--- src/rtl/fx2_stream_writer.sv ---
// Drains a 32-bit first-word-fall-through FIFO into the FX2 16-bit slave FIFO, low half first.
// Optional partial-packet flush on idle timeout is enabled with `define FX2_PKTEND_EN.
module fx2_stream_writer #(
  parameter int PKT_WORDS = 256,
  parameter int TIMEOUT   = 4096
) (
  input  logic        BUS_CLK,
  input  logic        BUS_RST_N,
  input  logic        FIFO_EMPTY_IN,
  input  logic [31:0] FIFO_DATA,
  output logic        FIFO_READ_NEXT_OUT,
  input  logic        USB_STREAM_FULL_N,
  input  logic        USB_STREAM_FX2RDY,
  output logic        USB_STREAM_SLWR_N,
  output logic [15:0] USB_STREAM_DATA,
  output logic        USB_STREAM_PKTEND_N,
  output logic [31:0] WORD_CNT,
  output logic        BUSY
);

  localparam int PW = $clog2(PKT_WORDS);
  localparam logic [PW-1:0] PKT_ZERO = PW'(0);
  localparam logic [PW-1:0] PKT_ONE  = PW'(1);

  localparam logic [1:0] ST_IDLE = 2'd0;
  localparam logic [1:0] ST_LOW  = 2'd1;
  localparam logic [1:0] ST_HIGH = 2'd2;

  logic [1:0]    state_r;
  logic [1:0]    state_nxt_s;
  logic [31:0]   hold_r;
  logic [PW-1:0] pkt_cnt_r;
  logic [PW-1:0] pkt_cnt_nxt_s;
  logic          slwr_n_r;
  logic [15:0]   data_r;
  logic          pktend_n_r;
  logic [31:0]   word_cnt_r;
  logic          busy_r;

  logic          go_s;
  logic          rd_s;
  logic          wr_s;
  logic [15:0]   wr_data_s;
  logic          word_done_s;
  logic          flush_s;

  assign go_s = USB_STREAM_FULL_N & USB_STREAM_FX2RDY;
  // A word is only taken when the FX2 is ready, so nothing is consumed while it is offline.
  assign rd_s = (state_r == ST_IDLE) & ~FIFO_EMPTY_IN & USB_STREAM_FX2RDY & BUS_RST_N;

  assign FIFO_READ_NEXT_OUT  = rd_s;
  assign USB_STREAM_SLWR_N   = slwr_n_r;
  assign USB_STREAM_DATA     = data_r;
  assign USB_STREAM_PKTEND_N = pktend_n_r;
  assign WORD_CNT            = word_cnt_r;
  assign BUSY                = busy_r;

  // Next-state and write-half selection.
  always_comb begin
    state_nxt_s = state_r;
    wr_s        = 1'b0;
    wr_data_s   = 16'h0000;
    word_done_s = 1'b0;
    case (state_r)
      ST_IDLE: begin
        if (rd_s) begin
          state_nxt_s = ST_LOW;
        end else begin
          state_nxt_s = ST_IDLE;
        end
      end
      ST_LOW: begin
        if (go_s) begin
          wr_s        = 1'b1;
          wr_data_s   = hold_r[15:0];
          state_nxt_s = ST_HIGH;
        end else begin
          state_nxt_s = ST_LOW;
        end
      end
      ST_HIGH: begin
        if (go_s) begin
          wr_s        = 1'b1;
          wr_data_s   = hold_r[31:16];
          word_done_s = 1'b1;
          state_nxt_s = ST_IDLE;
        end else begin
          state_nxt_s = ST_HIGH;
        end
      end
      default: begin
        state_nxt_s = ST_IDLE;
      end
    endcase
  end

  // Packet fill level; a full packet wraps to zero because the FX2 commits it on its own.
  always_comb begin
    if (flush_s) begin
      pkt_cnt_nxt_s = PKT_ZERO;
    end else if (wr_s) begin
      pkt_cnt_nxt_s = pkt_cnt_r + PKT_ONE;
    end else begin
      pkt_cnt_nxt_s = pkt_cnt_r;
    end
  end

`ifdef FX2_PKTEND_EN
  localparam int TW = $clog2(TIMEOUT) + 1;
  localparam logic [TW-1:0] TMR_LAST = TW'(TIMEOUT - 1);
  localparam logic [TW-1:0] TMR_ZERO = TW'(0);
  localparam logic [TW-1:0] TMR_ONE  = TW'(1);

  logic [TW-1:0] timer_r;
  logic          idle_s;
  logic          expire_s;

  // Idle requires an empty FIFO, so a word arriving on the expiry cycle always beats the flush.
  assign idle_s   = (state_r == ST_IDLE) & FIFO_EMPTY_IN & (pkt_cnt_r != PKT_ZERO);
  assign expire_s = idle_s & (timer_r == TMR_LAST);
  assign flush_s  = expire_s & go_s;

  // Idle timer; saturates at expiry until the FX2 can take the packet-end strobe.
  always_ff @(posedge BUS_CLK or negedge BUS_RST_N) begin
    if (!BUS_RST_N) begin
      timer_r <= TMR_ZERO;
    end else if (wr_s | rd_s | flush_s) begin
      timer_r <= TMR_ZERO;
    end else if (idle_s & ~expire_s) begin
      timer_r <= timer_r + TMR_ONE;
    end else begin
      timer_r <= timer_r;
    end
  end
`else
  logic unused_timeout_s;

  assign unused_timeout_s = (TIMEOUT > 32'sd1);
  assign flush_s          = 1'b0;
`endif

  // State, holding register and registered FX2-side outputs.
  always_ff @(posedge BUS_CLK or negedge BUS_RST_N) begin
    if (!BUS_RST_N) begin
      state_r    <= ST_IDLE;
      hold_r     <= 32'h0000_0000;
      pkt_cnt_r  <= PKT_ZERO;
      slwr_n_r   <= 1'b1;
      data_r     <= 16'h0000;
      pktend_n_r <= 1'b1;
      word_cnt_r <= 32'h0000_0000;
      busy_r     <= 1'b0;
    end else begin
      state_r    <= state_nxt_s;
      pkt_cnt_r  <= pkt_cnt_nxt_s;
      slwr_n_r   <= ~wr_s;
      pktend_n_r <= ~flush_s;
      busy_r     <= (state_nxt_s != ST_IDLE) | (pkt_cnt_nxt_s != PKT_ZERO);
      if (rd_s) begin
        hold_r <= FIFO_DATA;
      end else begin
        hold_r <= hold_r;
      end
      if (wr_s) begin
        data_r <= wr_data_s;
      end else begin
        data_r <= data_r;
      end
      if (word_done_s) begin
        word_cnt_r <= word_cnt_r + 32'd1;
      end else begin
        word_cnt_r <= word_cnt_r;
      end
    end
  end

endmodule
--- config.mk ---
export PLATFORM = ihp-sg13g2
export DESIGN_NAME = fx2_stream_writer
export DESIGN_NICKNAME = d
export VERILOG_FILES = /design/src/rtl/fx2_stream_writer.sv
export SDC_FILE = /design/constraint.sdc
export NUM_CORES = 1
export LEC_CHECK = 0
export ABC_CLOCK_PERIOD_IN_PS = 1400
export BUFFER_PORTS_ARGS = -buffer_cell sg13g2_buf_2
export CAP_MARGIN = 10
export CORE_MARGIN = 22
export CORE_UTILIZATION = 30
export CTS_CLUSTER_DIAMETER = 100
export DETAILED_ROUTE_END_ITERATION = 12
export GPL_TIMING_DRIVEN = 0
export MAX_ROUTING_LAYER = Metal4
export SLEW_MARGIN = 15
export SYNTH_ARGS = -nofsm -noshare
export SYNTH_HDL_FRONTEND = slang
export SYNTH_SLANG_ARGS = --single-unit
--- constraint.sdc ---
create_clock -name BUS_CLK -period 1.4 [get_ports BUS_CLK]
set_clock_uncertainty 0.2 [all_clocks]
set_input_delay 0.14 -clock BUS_CLK [delete_from_list [all_inputs] [get_ports BUS_CLK]]
set_output_delay 0.14 -clock BUS_CLK [all_outputs]
set_load 0.005 [all_outputs]
# Yosys cells after proc, flatten, opt, wreduce, memory -nomap -nowiden
# Index checks and enable logic that the tools add are counted.
[op_classes]
eq_ne = 2
bitwise_logic = 7
reduce_logical = 4
muxes = 11
n_addsub = 2
[ops]
columns = ["operator", "n"]
rows = [
  ["$add A32 B1 Y32 const B", 1],
  ["$mux W16", 2],
  ["$pmux W16 S2", 1],
  ["$add A8 B1 Y8 const B", 1],
  ["$mux W8", 1],
  ["$reduce_bool A8 Y1", 1],
  ["$pmux W2 S3", 1],
  ["$and A1 B1 Y1", 4],
  ["$mux W1", 4],
  ["$mux W2", 2],
  ["$eq A2 B1 Y1 const B", 1],
  ["$eq A2 B2 Y1 const B", 1],
  ["$logic_not A2 Y1", 1],
  ["$not A1 Y1", 2],
  ["$reduce_bool A2 Y1", 1],
  ["$reduce_or A2 Y1", 1],
  ["$or A1 B1 Y1", 1],
]
[totals]
wordCells = 33
input_bits = 37
output_inout_bits = 52
register_bits = 92

# Depth between registers and ports, before layout
# Gate-level depths: netlist of run 1.
[depth]
word_depth = 8
ltp_mapped = 7
mapped_depth_nobuf = 4

# Least setup slack after synthesis of run 1
# Ideal clock, no wire load.
[synth_path]
path_kind = "register to register"
startpoint = "reg word_cnt_r[4], in the netlist WORD_CNT[4]"
endpoint = "reg word_cnt_r[28], in the netlist WORD_CNT[28]"
period_less_slack_ns = 1.274
stages_incl_launch_ff = 7
setup_ns = 0.124
t_arrival_ns = 0.950
t_required_ns = 1.076
slack_ns = 0.126
n_path_buf = 2
cell_sequence = "dfrbpq_1 buf_8 and4_1 nand3_1 buf_4 nor4_2 xor2_1"
[synth_between]
elab_chain_len = 1
[synth_rtl]
columns = ["element", "line", "rtl"]
rows = [
  ["start, declared", "37", "logic [31:0] word_cnt_r;"],
  ["start signal, assigned", "170", "word_cnt_r <= word_cnt_r + 32'd1;"],
  ["start signal, assigned", "172", "word_cnt_r <= word_cnt_r;"],
  ["$add A32 B1 Y32", "170", ""],
]
# Every way passes these cells.
# A chain may end at the register's enable or synchronous reset.

# Worst setup path in the final report of run 1
[layout_path]
startpoint = "reg state_r[1]"
endpoint = "reg word_cnt_r[27], in the netlist WORD_CNT[27]"
[layout_between]
elab_chain_len = 2
[layout_rtl]
columns = ["element", "line", "rtl"]
rows = [
  ["start, declared", "29", "logic [1:0] state_r;"],
  ["start signal, assigned", "154", "state_r <= state_nxt_s;"],
  ["$eq A2 B2 Y1", "64", "case (state_r)"],
  ["$mux W1", "64", ""],
]
# Every way passes these cells.

==> results of run 1 <==
-- cell usage after synthesis --
cell,count
nor3_1,6
and2_1,5
a21oi_1,18
nand2b_1,32
xnor2_1,25
nor2_1,4
buf_2,8
buf_8,3
dfrbpq_1,92
buf_1,21
buf_4,5
nor2b_1,2
a21o_1,2
mux2_1,33
buf_16,1
nand3b_1,1
tiehi,1
a221oi_1,16
nand4_1,29
and4_1,4
a22oi_1,1
inv_1,22
nand3_1,12
nor4_1,6
o21ai_1,16
nor4_2,10
nand2_1,33
or4_1,1
nor3_2,1
and3_1,8
xor2_1,17
-- layer usage --
metal | up-vias | track usage | part of all wire
Metal1 | 2022 | - | -
Metal3 | 76 | 0.0906 | 0.43
Metal5 | - | - | 0
Metal2 | 1795 | 0.147 | 0.55
Metal4 | 0 | 0.000598 | 0.022
-- worst paths after layout --
| path | endpoint | cells after the start | from | slack, ns |
|---|---|---|---|---|
| min reg2reg | WORD_CNT[31] | 1 | WORD_CNT[31] | 0.08 |
| max reg2reg | WORD_CNT[27] | 7 | state_r[1] | 0.04 |
| min | pkt_cnt_r[4] | 4 | USB_STREAM_FX2RDY | 0.02 |
| min in group asynchronous | hold_r[14] | 2 | BUS_RST_N | 0.05 |
| max in group asynchronous | hold_r[29] | 4 | BUS_RST_N | 0.39 |
| max | WORD_CNT[27] | 7 | state_r[1] | 0.04 |
-- critical path, delay by kind of cell, from the launching register on --
kind	cells	cell delay (ns)
xor gates and xnor gates	1	0.13
buffers and inverters	3	0.29
DFF	1	0.21
and+or+nand+nor	3	0.43
-- power by group through the flow --
| stage | registers, mW | clock network [mW] | logic, mW |
|---|---|---|---|
| floorplan | 4.85 | 0 | 1.09 |
| global placement | 4.95 | 0 | 1.58 |
| detailed placement | 4.97 | 0 | 1.70 |
| CTS | 4.95 | 2.56 | 1.84 |
| global route | 5.02 | 2.67 | 2.05 |
| finish | 4.94 | 2.52 | 1.88 |
-- cell usage in the layout, fill, tap and decap left out, types with 4 or more instances in the layout --
cell           synthesis  final
o21ai_1               16     16
a221oi_1              16     16
buf_16                 1     20
nand2b_1              32     32
inv_1                 22     26
nor4_2                10     14
nand4_1               29     29
nor2_1                 4      4
buf_1                 21     65
and3_1                 8      7
buf_4                  5     11
nor3_1                 6      4
buf_2                  8    104
dfrbpq_1              92     82
dlygate4sd3_1          0     35
xor2_1                17     17
and2_1                 5      5
xnor2_1               25     25
nand2_1               33     33
buf_8                  3     10
dfrbpq_2               0     10
mux2_1                33     33
nand3_1               12     12
a21oi_1               18     18
-- sequential cells by signal, indices dropped and copies added, names as in the netlist --
| signal | count |
|---|---|
| WORD_CNT | 32 |
| hold_r | 32 |
| USB_STREAM_DATA | 16 |
| pkt_cnt_r | 8 |
| state_r | 2 |
| BUSY | 1 |
| USB_STREAM_SLWR_N | 1 |
-- cell type report --
type | count | area (um2)
fill | 1690 | 16400
sequential | 92 | 4530
multi-input combinational | 282 | 3440
timing repair buffer | 195 | 2150
clock buffer | 17 | 749
buffer | 33 | 386
inverter | 22 | 120
clock inverter | 4 | 21.8
tie | 1 | 7.26
-- cells by family after synthesis --
group / share of synthesized area
xor+xnor: 0.0724
other cells: 0.000862
buf+inv: 0.0633
flops: 0.535
mux: 0.0711
simple gates: 0.189
compound gates: 0.0685
-- per-stage QoR --
stage	hold WS, ns	util	instance area (um2)	TNS (ns)
2_1_floorplan	0.0370	-	8420	0
3_3_place_gp	0.0687	0.331	9200	-66.83
3_5_place_dp	0.0757	0.342	9510	-35.16
4_1_cts	0.00201	0.403	11200	-0.0689
5_1_grt	0.0232	0.410	11400	-0.0386
6_report	0.0206	0.410	11400	0
-- timing repair --
action / 4_1_cts / 5_1_grt
cloned: 0 / 0
resized for setup: 51 / 26
endpoints found under the hold margin: 38 / 7
endpoints found under the setup margin: 70 / 48
hold buffers: 34 / 1
pin swaps: 23 / 18
setup buffers: 17 / 19
==> qor.csv, run 1 <==
stage,metric,value,unit
power,Logic pwr share,0.201,
clock_network,TritonCTS buffer count,17,
critical_path,WS Path Type,register to register,
global_routing,via count of the first global-routing pass,4047,
power,Lkg Pwr,1110,nW
run,maxcap violations,0,
power,internal power,7.29,mW
timing,final setup margin,0.0383,ns
timing,RSZ-0062 raised after global routing,yes,
critical_path,worst path cell trace,nor2b_2 > nand4_1 > buf_4 > buf_8 > buf_16 > nor4_2 > xor2_1,
placed_design,input/output buffers,86,
detailed_routing,Metal3 wire len,8.24,mm
global_routing,global route overflow,0,
timing,Slew Limit Fails,0,
logic_synthesis,post-synthesis sequential area ratio,0.535,
timing,Fin. Hold Viols,0,
detailed_routing,DR WL/cell,29.8,um
critical_path,CP required,1.39,ns
floorplanning,die area,44700,um2
floorplanning,FP Rows,44,
timing,fmax,0.734,GHz
power,cell area power density,819,nW/um2
placed_design,post-place setup slack,-0.884,ns
detailed_routing,total number of vias,3893,
clock_network,H-tree lvl count,4,
detailed_routing,1st-iter DRT viols,166,
finish,Final #Nets,681,
logic_synthesis,syn avg cell area,19.4,um2
logic_synthesis,Synth cell types,31,
detailed_routing,post-route ant nets,0,
logic_synthesis,share of the synthesized area in the top cell type,0.535,
power,Power Total,9.34,mW
finish,Layout area overhead,35.4,%
global_routing,antenna violations before repair,0,
run_status,failing checks,max-fanout violations,
floorplanning,core area,27800,um2
detailed_routing,Pre-Repair DR Iteration Count,4,
floorplanning,Initial Util,0.303,
power,NetSw,2.05,mW
detailed_routing,WL Metal2,10.6,mm
power,sequential share of power,0.529,
timing,Slew HR,0.900,
detailed_routing,via-per-instance ratio,6.03,
logic_synthesis,largest area contributor in the netlist,dfrbpq_1,
finish,layout cell share with drive strength beyond 1,0.271,
clock_network,Clock Tree Buf Depth,2,
power,worst vdd ir,8530,uV
floorplanning,Tap Count,0,
clock_network,Root Driver,buf_8,
finish,Final Non-Filler Cells,646,
critical_path,CP Capture Type,register,
clock_network,clock sink count,92,
critical_path,CP max FO,8,
global_routing,global-route wire length before repair,28.9,mm
logic_synthesis,Synthesized Nets,472,
power,clock network power share,0.270,
detailed_routing,post-route DRC violation count,0,
logic_synthesis,"flops & latches, synth",92,
finish,diodes inserted,0,
timing,final worst path period need,1.36,ns
logic_synthesis,Yosys warning count,1,
critical_path,"Slowest-stage cell, CP",dfrbpq_2,
clock_network,Clock Latency Late Sink,0.31,ns
floorplanning,I/O pin count,89,
clock_network,"CTS clk-pin slew, worst paths",0.03,ns
logic_synthesis,Syn Inst Count,435,
placed_design,DP Wirelength,14.5,mm
power,switching part of the total,0.219,
global_routing,pin count of the biggest net entering global routing,17,
detailed_routing,WL final,19.3,mm
timing,Worst Tran Pin Value,0.249,ns
floorplanning,DIE HEIGHT,212,um
logic_synthesis,Synth area leaders,"dfrbpq_1, mux2_1, xnor2_1",
detailed_routing,Metal4 WL,426,um
critical_path,Critical Path Start Type,register,
timing,max-fanout violation count,1,
run_status,status,finished with violations,
timing,Final Cycle Share,0.973,
min_path,min-delay worst type,input port to register,
clock_network,CTS tree,built,
placed_design,routability congestion estimate,0.671,
floorplanning,die width,212,um
global_routing,GRT Util Overall,0.0805,
placed_design,Cells after DPL,564,
timing,Finish-stage setup viols,0,
logic_synthesis,Netlist Area Pre-Place,8420,um2
critical_path,Max stage delay on crit path,0.21,ns
critical_path,crit path DAT,1.35,ns
Power figures use the tool's default switching activity.
==> run 2, diff against run 1 <==
--- a/config.mk
+++ b/config.mk
@@ -8,6 +8,7 @@
 export ABC_CLOCK_PERIOD_IN_PS = 1400
 export BUFFER_PORTS_ARGS = -buffer_cell sg13g2_buf_2
 export CAP_MARGIN = 10
+export CORE_ASPECT_RATIO = 1.5
 export CORE_MARGIN = 22
 export CORE_UTILIZATION = 30
 export CTS_CLUSTER_DIAMETER = 100
==> run 2 against run 1 <==
Compared with the run above: the flow finishes with violations (negative hold slack, max-fanout violations, negative setup slack); register-to-register slack worse by 0.096 ns; combinational power barely moved; fmax decreased by 6.6%; sequential power barely moved; routed wire length increased by 4.3%; setup slack got worse by 0.096 ns; via count is 6.6% higher; die area up 0.68%; clock power barely moved; critical path depth shrank 1.
==> qor.csv, run 2 (synthesis gave the netlist of run 1 again) <==
stage,metric,value,unit,change
run_status,status,finished with violations,,
run_status,failing checks,"negative hold slack, max-fanout violations, negative setup slack",,
detailed_routing,DR WL/cell,30.0,um,+0.73%
power,cell area power density,812,nW/um2,-0.87%
global_routing,pin count of the biggest net entering global routing,17,,unchanged
timing,max-fanout violation count,1,,unchanged
finish,Fillers,1685,,-0.30%
power,sequential share of power,0.528,,about the same
timing,Fin. Hold Viols,1,,+1
floorplanning,I/O pin count,89,,unchanged
clock_network,TritonCTS buffer count,17,,unchanged
power,switching part of the total,0.219,,-0.000231
global_routing,global route overflow,0,,unchanged
timing,Worst Tran Pin Value,0.247,ns,-0.00278 ns
timing,RSZ-0062 raised after global routing,yes,,
detailed_routing,post-route DRC violation count,0,,unchanged
timing,Slew Limit Fails,0,,unchanged
run,maxcap violations,0,,unchanged
timing,final worst path period need,1.46,ns,+0.0958 ns
critical_path,CP required,1.36,ns,-0.03 ns
power,Lkg Pwr,1110,nW,-0.40%
finish,diodes inserted,0,,unchanged
detailed_routing,WL Metal2,10.9,mm,+3.1%
floorplanning,DIE HEIGHT,249,um,+18%
clock_network,CTS tree,built,,
critical_path,WS Path Type,register to register,,
clock_network,Clock Tree Buf Depth,2,,unchanged
timing,setup TNS,-0.177,ns,-0.177 ns
detailed_routing,WL final,20.1,mm,+4.3%
critical_path,cell family with most CP delay,simple AND/OR/NAND/NOR gates,,
timing,final setup margin,-0.0575,ns,-0.0958 ns
timing,Hold WS,-0.00187,ns,-0.0225 ns
detailed_routing,1st-iter DRT viols,240,,+45%
clock_network,clock sink count,92,,unchanged
timing,Finish-stage setup viols,8,,+8
critical_path,"Slowest-stage cell, CP",and4_2,,
floorplanning,die width,181,um,-15%
power,worst vdd ir,13800,uV,+62%
clock_network,Root Driver,buf_8,,
critical_path,CP Capture Type,register,,
floorplanning,FP Rows,54,,+23%
finish,"commonest non-fill, non-tap cell in the layout",buf_2,,
detailed_routing,total number of vias,4148,,+6.6%
min_path,min-delay worst type,input port to asynchronous set/reset pin,,
critical_path,Critical Path Start Type,register,,
clock_network,"CTS clk-pin slew, worst paths",0.03,ns,about the same
global_routing,GRT Util Overall,0.0815,,+0.000989
placed_design,DP Area,9520,um2,about the same
power,NetSw,2.05,mW,+0.21%
finish,"Design Area, Final",11500,um2,+1.2%
detailed_routing,Metal4 WL,1.02,mm,+140%
clock_network,H-tree lvl count,4,,unchanged
finish,Util after Layout,0.415,,+0.00425
placed_design,input/output buffers,86,,unchanged
detailed_routing,post-route ant nets,0,,unchanged
finish,layout cell share with drive strength beyond 1,0.274,,+0.00264
global_routing,via count of the first global-routing pass,4101,,+1.3%
power,internal power,7.31,mW,+0.35%
critical_path,CP max FO,3,,-5
floorplanning,core area,27800,um2,+0.16%
finish,most frequent cells in the layout,"buf_2, buf_1, dfrbpq_1",,
finish,Layout area overhead,37.0,%,
detailed_routing,via-per-instance ratio,6.20,,+2.9%
clock_network,Clock Latency Late Sink,0.30,ns,about the same
power,Logic pwr share,0.203,,+0.002
floorplanning,die area,45100,um2,+0.68%
floorplanning,Tap Count,0,,unchanged
critical_path,worst path bufs/invs,2,,-1
finish,Final #Nets,704,,+3.4%
placed_design,DP Wirelength,14.8,mm,+2.0%
detailed_routing,Pre-Repair DR Iteration Count,4,,unchanged
critical_path,Max stage delay on crit path,0.22,ns,about the same
floorplanning,Initial Util,0.303,,-0.000474
global_routing,antenna violations before repair,0,,unchanged
placed_design,routability congestion estimate,0.669,,-0.28%
timing,fmax,0.686,GHz,-6.6%
power,clock network power share,0.269,,about the same
timing,Slew HR,0.902,,+0.00111
critical_path,worst path cell trace,and4_2 > nand3_1 > buf_4 > buf_1 > nor3_1 > xnor2_1,,
global_routing,global-route wire length before repair,29.4,mm,+1.9%
critical_path,crit path DAT,1.42,ns,+0.07 ns
timing,Final Cycle Share,1.04,,+0.0684
detailed_routing,Metal3 wire len,8.15,mm,-1.2%
## run 2: repair_timing
item / CTS / global route
pin swaps: 20 / 22
endpoints found under the hold margin: 34 / 3
endpoints found under the setup margin: 63 / 42
setup buffers: 12 / 43
resized for setup: 43 / 34
hold buffers: 33 / 2
## run 2: metal layers
| metal | up-vias | global-route usage | part of all wire |
|---|---|---|---|
| Metal2 | 1934 | 0.157 | 0.54 |
| Metal4 | 0 | 0.00333 | 0.051 |
| Metal5 | - | - | 0 |
| Metal1 | 2069 | - | - |
| Metal3 | 145 | 0.0835 | 0.41 |
## run 2: worst paths after layout
| check | start | end | slack (ns) | cells past startpoint |
|---|---|---|---|---|
| max | WORD_CNT[8] | WORD_CNT[18] | -0.06 | 6 |
| max reg2reg | WORD_CNT[8] | WORD_CNT[18] | -0.06 | 6 |
| min in group BUS_CLK | USB_STREAM_FX2RDY | USB_STREAM_DATA[0] | 0.03 | 6 |
| max in group asynchronous | BUS_RST_N | hold_r[4] | 0.50 | 3 |
| min | BUS_RST_N | state_r[1] | -0.002 | 2 |
| min reg2reg | WORD_CNT[31] | WORD_CNT[31] | 0.08 | 1 |
## run 2: area by class of cell
class | count | area, um2 | area share
Buffer | 34 | 399 | 0.0346
Sequential cell | 92 | 4540 | 0.393
Inverter | 22 | 120 | 0.0104
Clock inverter | 4 | 21.8 | 0.00189
Tie cell | 1 | 7.26 | 0.000629
Timing Repair Buffer | 217 | 2290 | 0.199
Multi-Input combinational cell | 282 | 3410 | 0.295
Clock buffer | 17 | 749 | 0.0650
## run 2: worst register-to-register path, stage by stage, from the launching register on
cell      delay [ns]
dfrbpq_2        0.19
and4_2          0.22
nand3_1         0.18
buf_4           0.14
buf_1           0.08
nor3_1          0.19
xnor2_1         0.13
## run 2: through the flow
step / hold slack [ns] / total power [mW] / setup WS, ns / std cells
2_1_floorplan: 0.0370 / 5.94 / 0.126 / 435
3_3_place_gp: 0.0678 / 6.53 / -1.10 / 521
3_5_place_dp: 0.0681 / 6.66 / -0.761 / 565
4_1_cts: 0.0187 / 9.31 / 0.00628 / 627
5_1_grt: 0.0156 / 9.77 / -0.0979 / 669
6_report: -0.00187 / 9.37 / -0.0575 / 669
## run 2: power groups by stage
stage	logic (mW)	clock network, mW	registers, mW
floorplan	1.09	0	4.85
finish	1.91	2.52	4.95
detailed placement	1.69	0	4.97
global placement	1.58	0	4.95
CTS	1.81	2.55	4.95
global route	2.09	2.66	5.02
==> run 3, diff against run 2 <==
--- a/config.mk
+++ b/config.mk
@@ -5,14 +5,14 @@
 export SDC_FILE = /design/constraint.sdc
 export NUM_CORES = 1
 export LEC_CHECK = 0
-export ABC_CLOCK_PERIOD_IN_PS = 1400
-export BUFFER_PORTS_ARGS = -buffer_cell sg13g2_buf_2
+export ABC_CLOCK_PERIOD_IN_PS = 1800
 export CAP_MARGIN = 10
 export CORE_ASPECT_RATIO = 1.5
 export CORE_MARGIN = 22
 export CORE_UTILIZATION = 30
 export CTS_CLUSTER_DIAMETER = 100
 export DETAILED_ROUTE_END_ITERATION = 12
+export DONT_BUFFER_PORTS = 1
 export GPL_TIMING_DRIVEN = 0
 export MAX_ROUTING_LAYER = Metal4
 export SLEW_MARGIN = 15
==> constraint.sdc (replaced) <==
create_clock -name BUS_CLK -period 1.8 [get_ports BUS_CLK]
set_clock_uncertainty 0.2 [all_clocks]
set_input_delay 0.18 -clock BUS_CLK [delete_from_list [all_inputs] [get_ports BUS_CLK]]
set_output_delay 0.18 -clock BUS_CLK [all_outputs]
set_load 0.005 [all_outputs]
==> run 3 against run 2 <==
Compared with the run above: via count down 15%; setup slack improved by 0.16 ns; count of clock-buffer cells in the layout stayed put; critical path depth rose by 3; core utilization decreased by 5.3 points; non-clock buffer count shrank 147; the run ends with max-fanout violations unresolved; final cell count down 22%; sequential share of layout area rose by 5.4 points; largest cell class unchanged; fmax fell by 14%; global-route usage fell by 0.54 points; worst hold slack improved by 0.053 ns; clock power shrank 22%.
==> qor.csv, run 3 (synthesis gave the netlist of run 1 again) <==
stage,metric,value,unit,change
run_status,status,finished with violations,,
run_status,failing checks,max-fanout violations,,
critical_path,WS Path Type,register to register,,
power,clock network power share,0.278,,+0.009
critical_path,"Slowest-stage cell, CP",dfrbpq_1,,
timing,RSZ-0062 raised after global routing,no,,
global_routing,Metal2 usage,0.144,,-0.0130
global_routing,gr busiest metal,Metal2,,
global_routing,pin count of the biggest net entering global routing,94,,+77
power,sequential share of power,0.554,,+0.026
clock_network,"CTS clk-pin slew, worst paths",0.03,ns,about the same
timing,final worst path period need,1.70,ns,+0.241 ns
detailed_routing,Metal3 wire len,7.58,mm,-6.9%
floorplanning,die area,45100,um2,unchanged
clock_network,H-tree lvl count,4,,unchanged
global_routing,Global Route Metal4 Usage,0.000606,,-0.00273
global_routing,global route overflow,0,,unchanged
timing,fmax,0.589,GHz,-14%
power,cell area power density,700,nW/um2,-14%
timing,Slew Limit Fails,0,,unchanged
finish,Final #Nets,557,,-21%
finish,Fillers,1699,,+0.83%
timing,Fin. Hold Viols,0,,-1
power,Power Total,7.05,mW,-25%
detailed_routing,via-per-instance ratio,6.78,,+9.3%
finish,most frequent cells in the layout,"dfrbpq_1, buf_1, dlygate4sd3_1",,
floorplanning,FP Rows,54,,unchanged
power,internal power,5.50,mW,-25%
timing,max-fanout violation count,3,,+2
placed_design,DP Wirelength,13.6,mm,-8.5%
timing,Worst Tran Pin Value,0.580,ns,+0.333 ns
placed_design,DP Area,8620,um2,-9.5%
finish,diodes inserted,0,,unchanged
power,NetSw,1.54,mW,-25%
detailed_routing,DR WL/cell,34.7,um,+16%
finish,layout cell share with drive strength beyond 1,0.0977,,-0.176
placed_design,Cells after DPL,462,,-18%
floorplanning,Tap Count,0,,unchanged
timing,Finish-stage setup viols,0,,-8
global_routing,Metal3 Resource Use GR,0.0817,,-0.00175
global_routing,via count of the first global-routing pass,3546,,-14%
global_routing,antenna violations before repair,1,,+1
critical_path,worst path cell trace,buf_8 > buf_1 > nor2b_2 > nand4_1 > buf_4 > buf_4 > buf_2 > nor4_2 > xor2_1,,
placed_design,routability congestion estimate,0.654,,-2.3%
power,worst vdd ir,6260,uV,-55%
finish,"Design Area, Final",10100,um2,-13%
detailed_routing,Metal4 WL,778,um,-24%
floorplanning,Initial Util,0.303,,unchanged
finish,Layout area overhead,19.5,%,
min_path,min-delay worst type,input port to register,,
clock_network,Post-CTS Setup Inserts,0,,-12
clock_network,clock sink count,92,,unchanged
floorplanning,I/O pin count,89,,unchanged
placed_design,input/output buffers,0,,-100%
timing,Slew HR,0.769,,-0.133
detailed_routing,post-route ant nets,0,,unchanged
global_routing,global-route wire length before repair,26.9,mm,-8.5%
detailed_routing,total number of vias,3537,,-15%
clock_network,Root Driver,buf_8,,
critical_path,Max stage delay on crit path,0.19,ns,-0.03 ns
critical_path,CP max FO,8,,+5
clock_network,TritonCTS buffer count,17,,unchanged
run,maxcap violations,0,,unchanged
critical_path,CP Capture Type,register,,
critical_path,Critical Path Start Type,register,,
critical_path,most frequent cell on the critical path,buf_4,,
finish,"commonest non-fill, non-tap cell in the layout",dfrbpq_1,,
clock_network,Clock Latency Late Sink,0.30,ns,about the same
detailed_routing,Pre-Repair DR Iteration Count,4,,unchanged
finish,Util after Layout,0.362,,-0.0528
floorplanning,die width,181,um,unchanged
detailed_routing,WL Metal2,9.78,mm,-11%
critical_path,crit path DAT,1.67,ns,+0.25 ns
clock_network,Clock Tree Buf Depth,2,,unchanged
floorplanning,DIE HEIGHT,249,um,unchanged
detailed_routing,1st-iter DRT viols,171,,-29%
critical_path,CP required,1.77,ns,+0.41 ns
timing,Final Cycle Share,0.944,,-0.0975
clock_network,CTS tree,built,,
floorplanning,core area,27800,um2,unchanged
detailed_routing,post-route DRC violation count,0,,unchanged
power,Lkg Pwr,1190,nW,+7.4%
global_routing,GRT Util Overall,0.0761,,-0.00543
power,Logic pwr share,0.167,,-0.036
power,switching part of the total,0.219,,about the same
detailed_routing,WL final,18.1,mm,-9.7%
finish,Final Non-Filler Cells,522,,-22%
run 3: cell count changes in the layout (fill, tap and decap cells not counted), sizes merged:
cell,previous run,this run
buf,233,84
dlygate4sd3,35,37
run 3: worst paths after layout:
check	from	end	slack, ns	cells past startpoint
worst max register to register	state_r[1]	WORD_CNT[27]	0.10	9
max in group asynchronous	BUS_RST_N	USB_STREAM_DATA[13]	0.49	2
worst min register to register	pkt_cnt_r[5]	pkt_cnt_r[5]	0.09	1
min in group asynchronous	BUS_RST_N	hold_r[26]	0.69	1
worst max-delay path	state_r[1]	WORD_CNT[27]	0.10	9
worst min-delay path	BUS_RST_N	hold_r[3]	0.05	4
run 3: critical path: cells and delay by family (launching register included):
family	cells	cell delay, ns
buffers and inverters	5	0.59
and+or+nand+nor	3	0.47
DFF	1	0.19
xor gates and xnor gates	1	0.12
run 3: layout make-up:
type | instances | area, um2 | area share
multi-input combinational | 282 | 3380 | 0.335
timing repair buffer | 66 | 865 | 0.0860
inverter | 22 | 120 | 0.0119
buffer | 38 | 419 | 0.0416
sequential | 92 | 4510 | 0.448
clock buffer | 17 | 749 | 0.0744
clock inverter | 4 | 21.8 | 0.00216
tie | 1 | 7.26 | 0.000721
run 3: through the flow:
step	TNS, ns	setup slack (ns)	hold slack (ns)
2_1_floorplan	0	0.526	0.0635
3_3_place_gp	0	0.278	0.0794
3_5_place_dp	-0.678	-0.0929	0.0902
4_1_cts	0	0.0368	-0.184
5_1_grt	0	0.00658	0.0571
6_report	0	0.102	0.0514
run 3: routing by layer:
metal | vias to the layer above | share of wire
Metal1 | 1767 | -
Metal2 | 1647 | 0.54
Metal3 | 123 | 0.42
Metal4 | 0 | 0.043
Metal5 | - | 0
run 3: power groups by stage:
stage / Clock, mW / Sequential [mW] / Combinational, mW
6_report: 1.96 / 3.90 / 1.18
4_1_cts: 2.00 / 3.93 / 1.13
3_3_place_gp: 0 / 3.93 / 0.988
2_1_floorplan: 0 / 3.77 / 0.845
3_5_place_dp: 0 / 3.94 / 1.07
5_1_grt: 2.08 / 3.98 / 1.31
run 3: repair_timing:
item,in CTS,in global routing
setup endpoints to repair,5,12
hold endpoints to repair,128,74
hold buffers,36,2
gates resized for setup,2,5
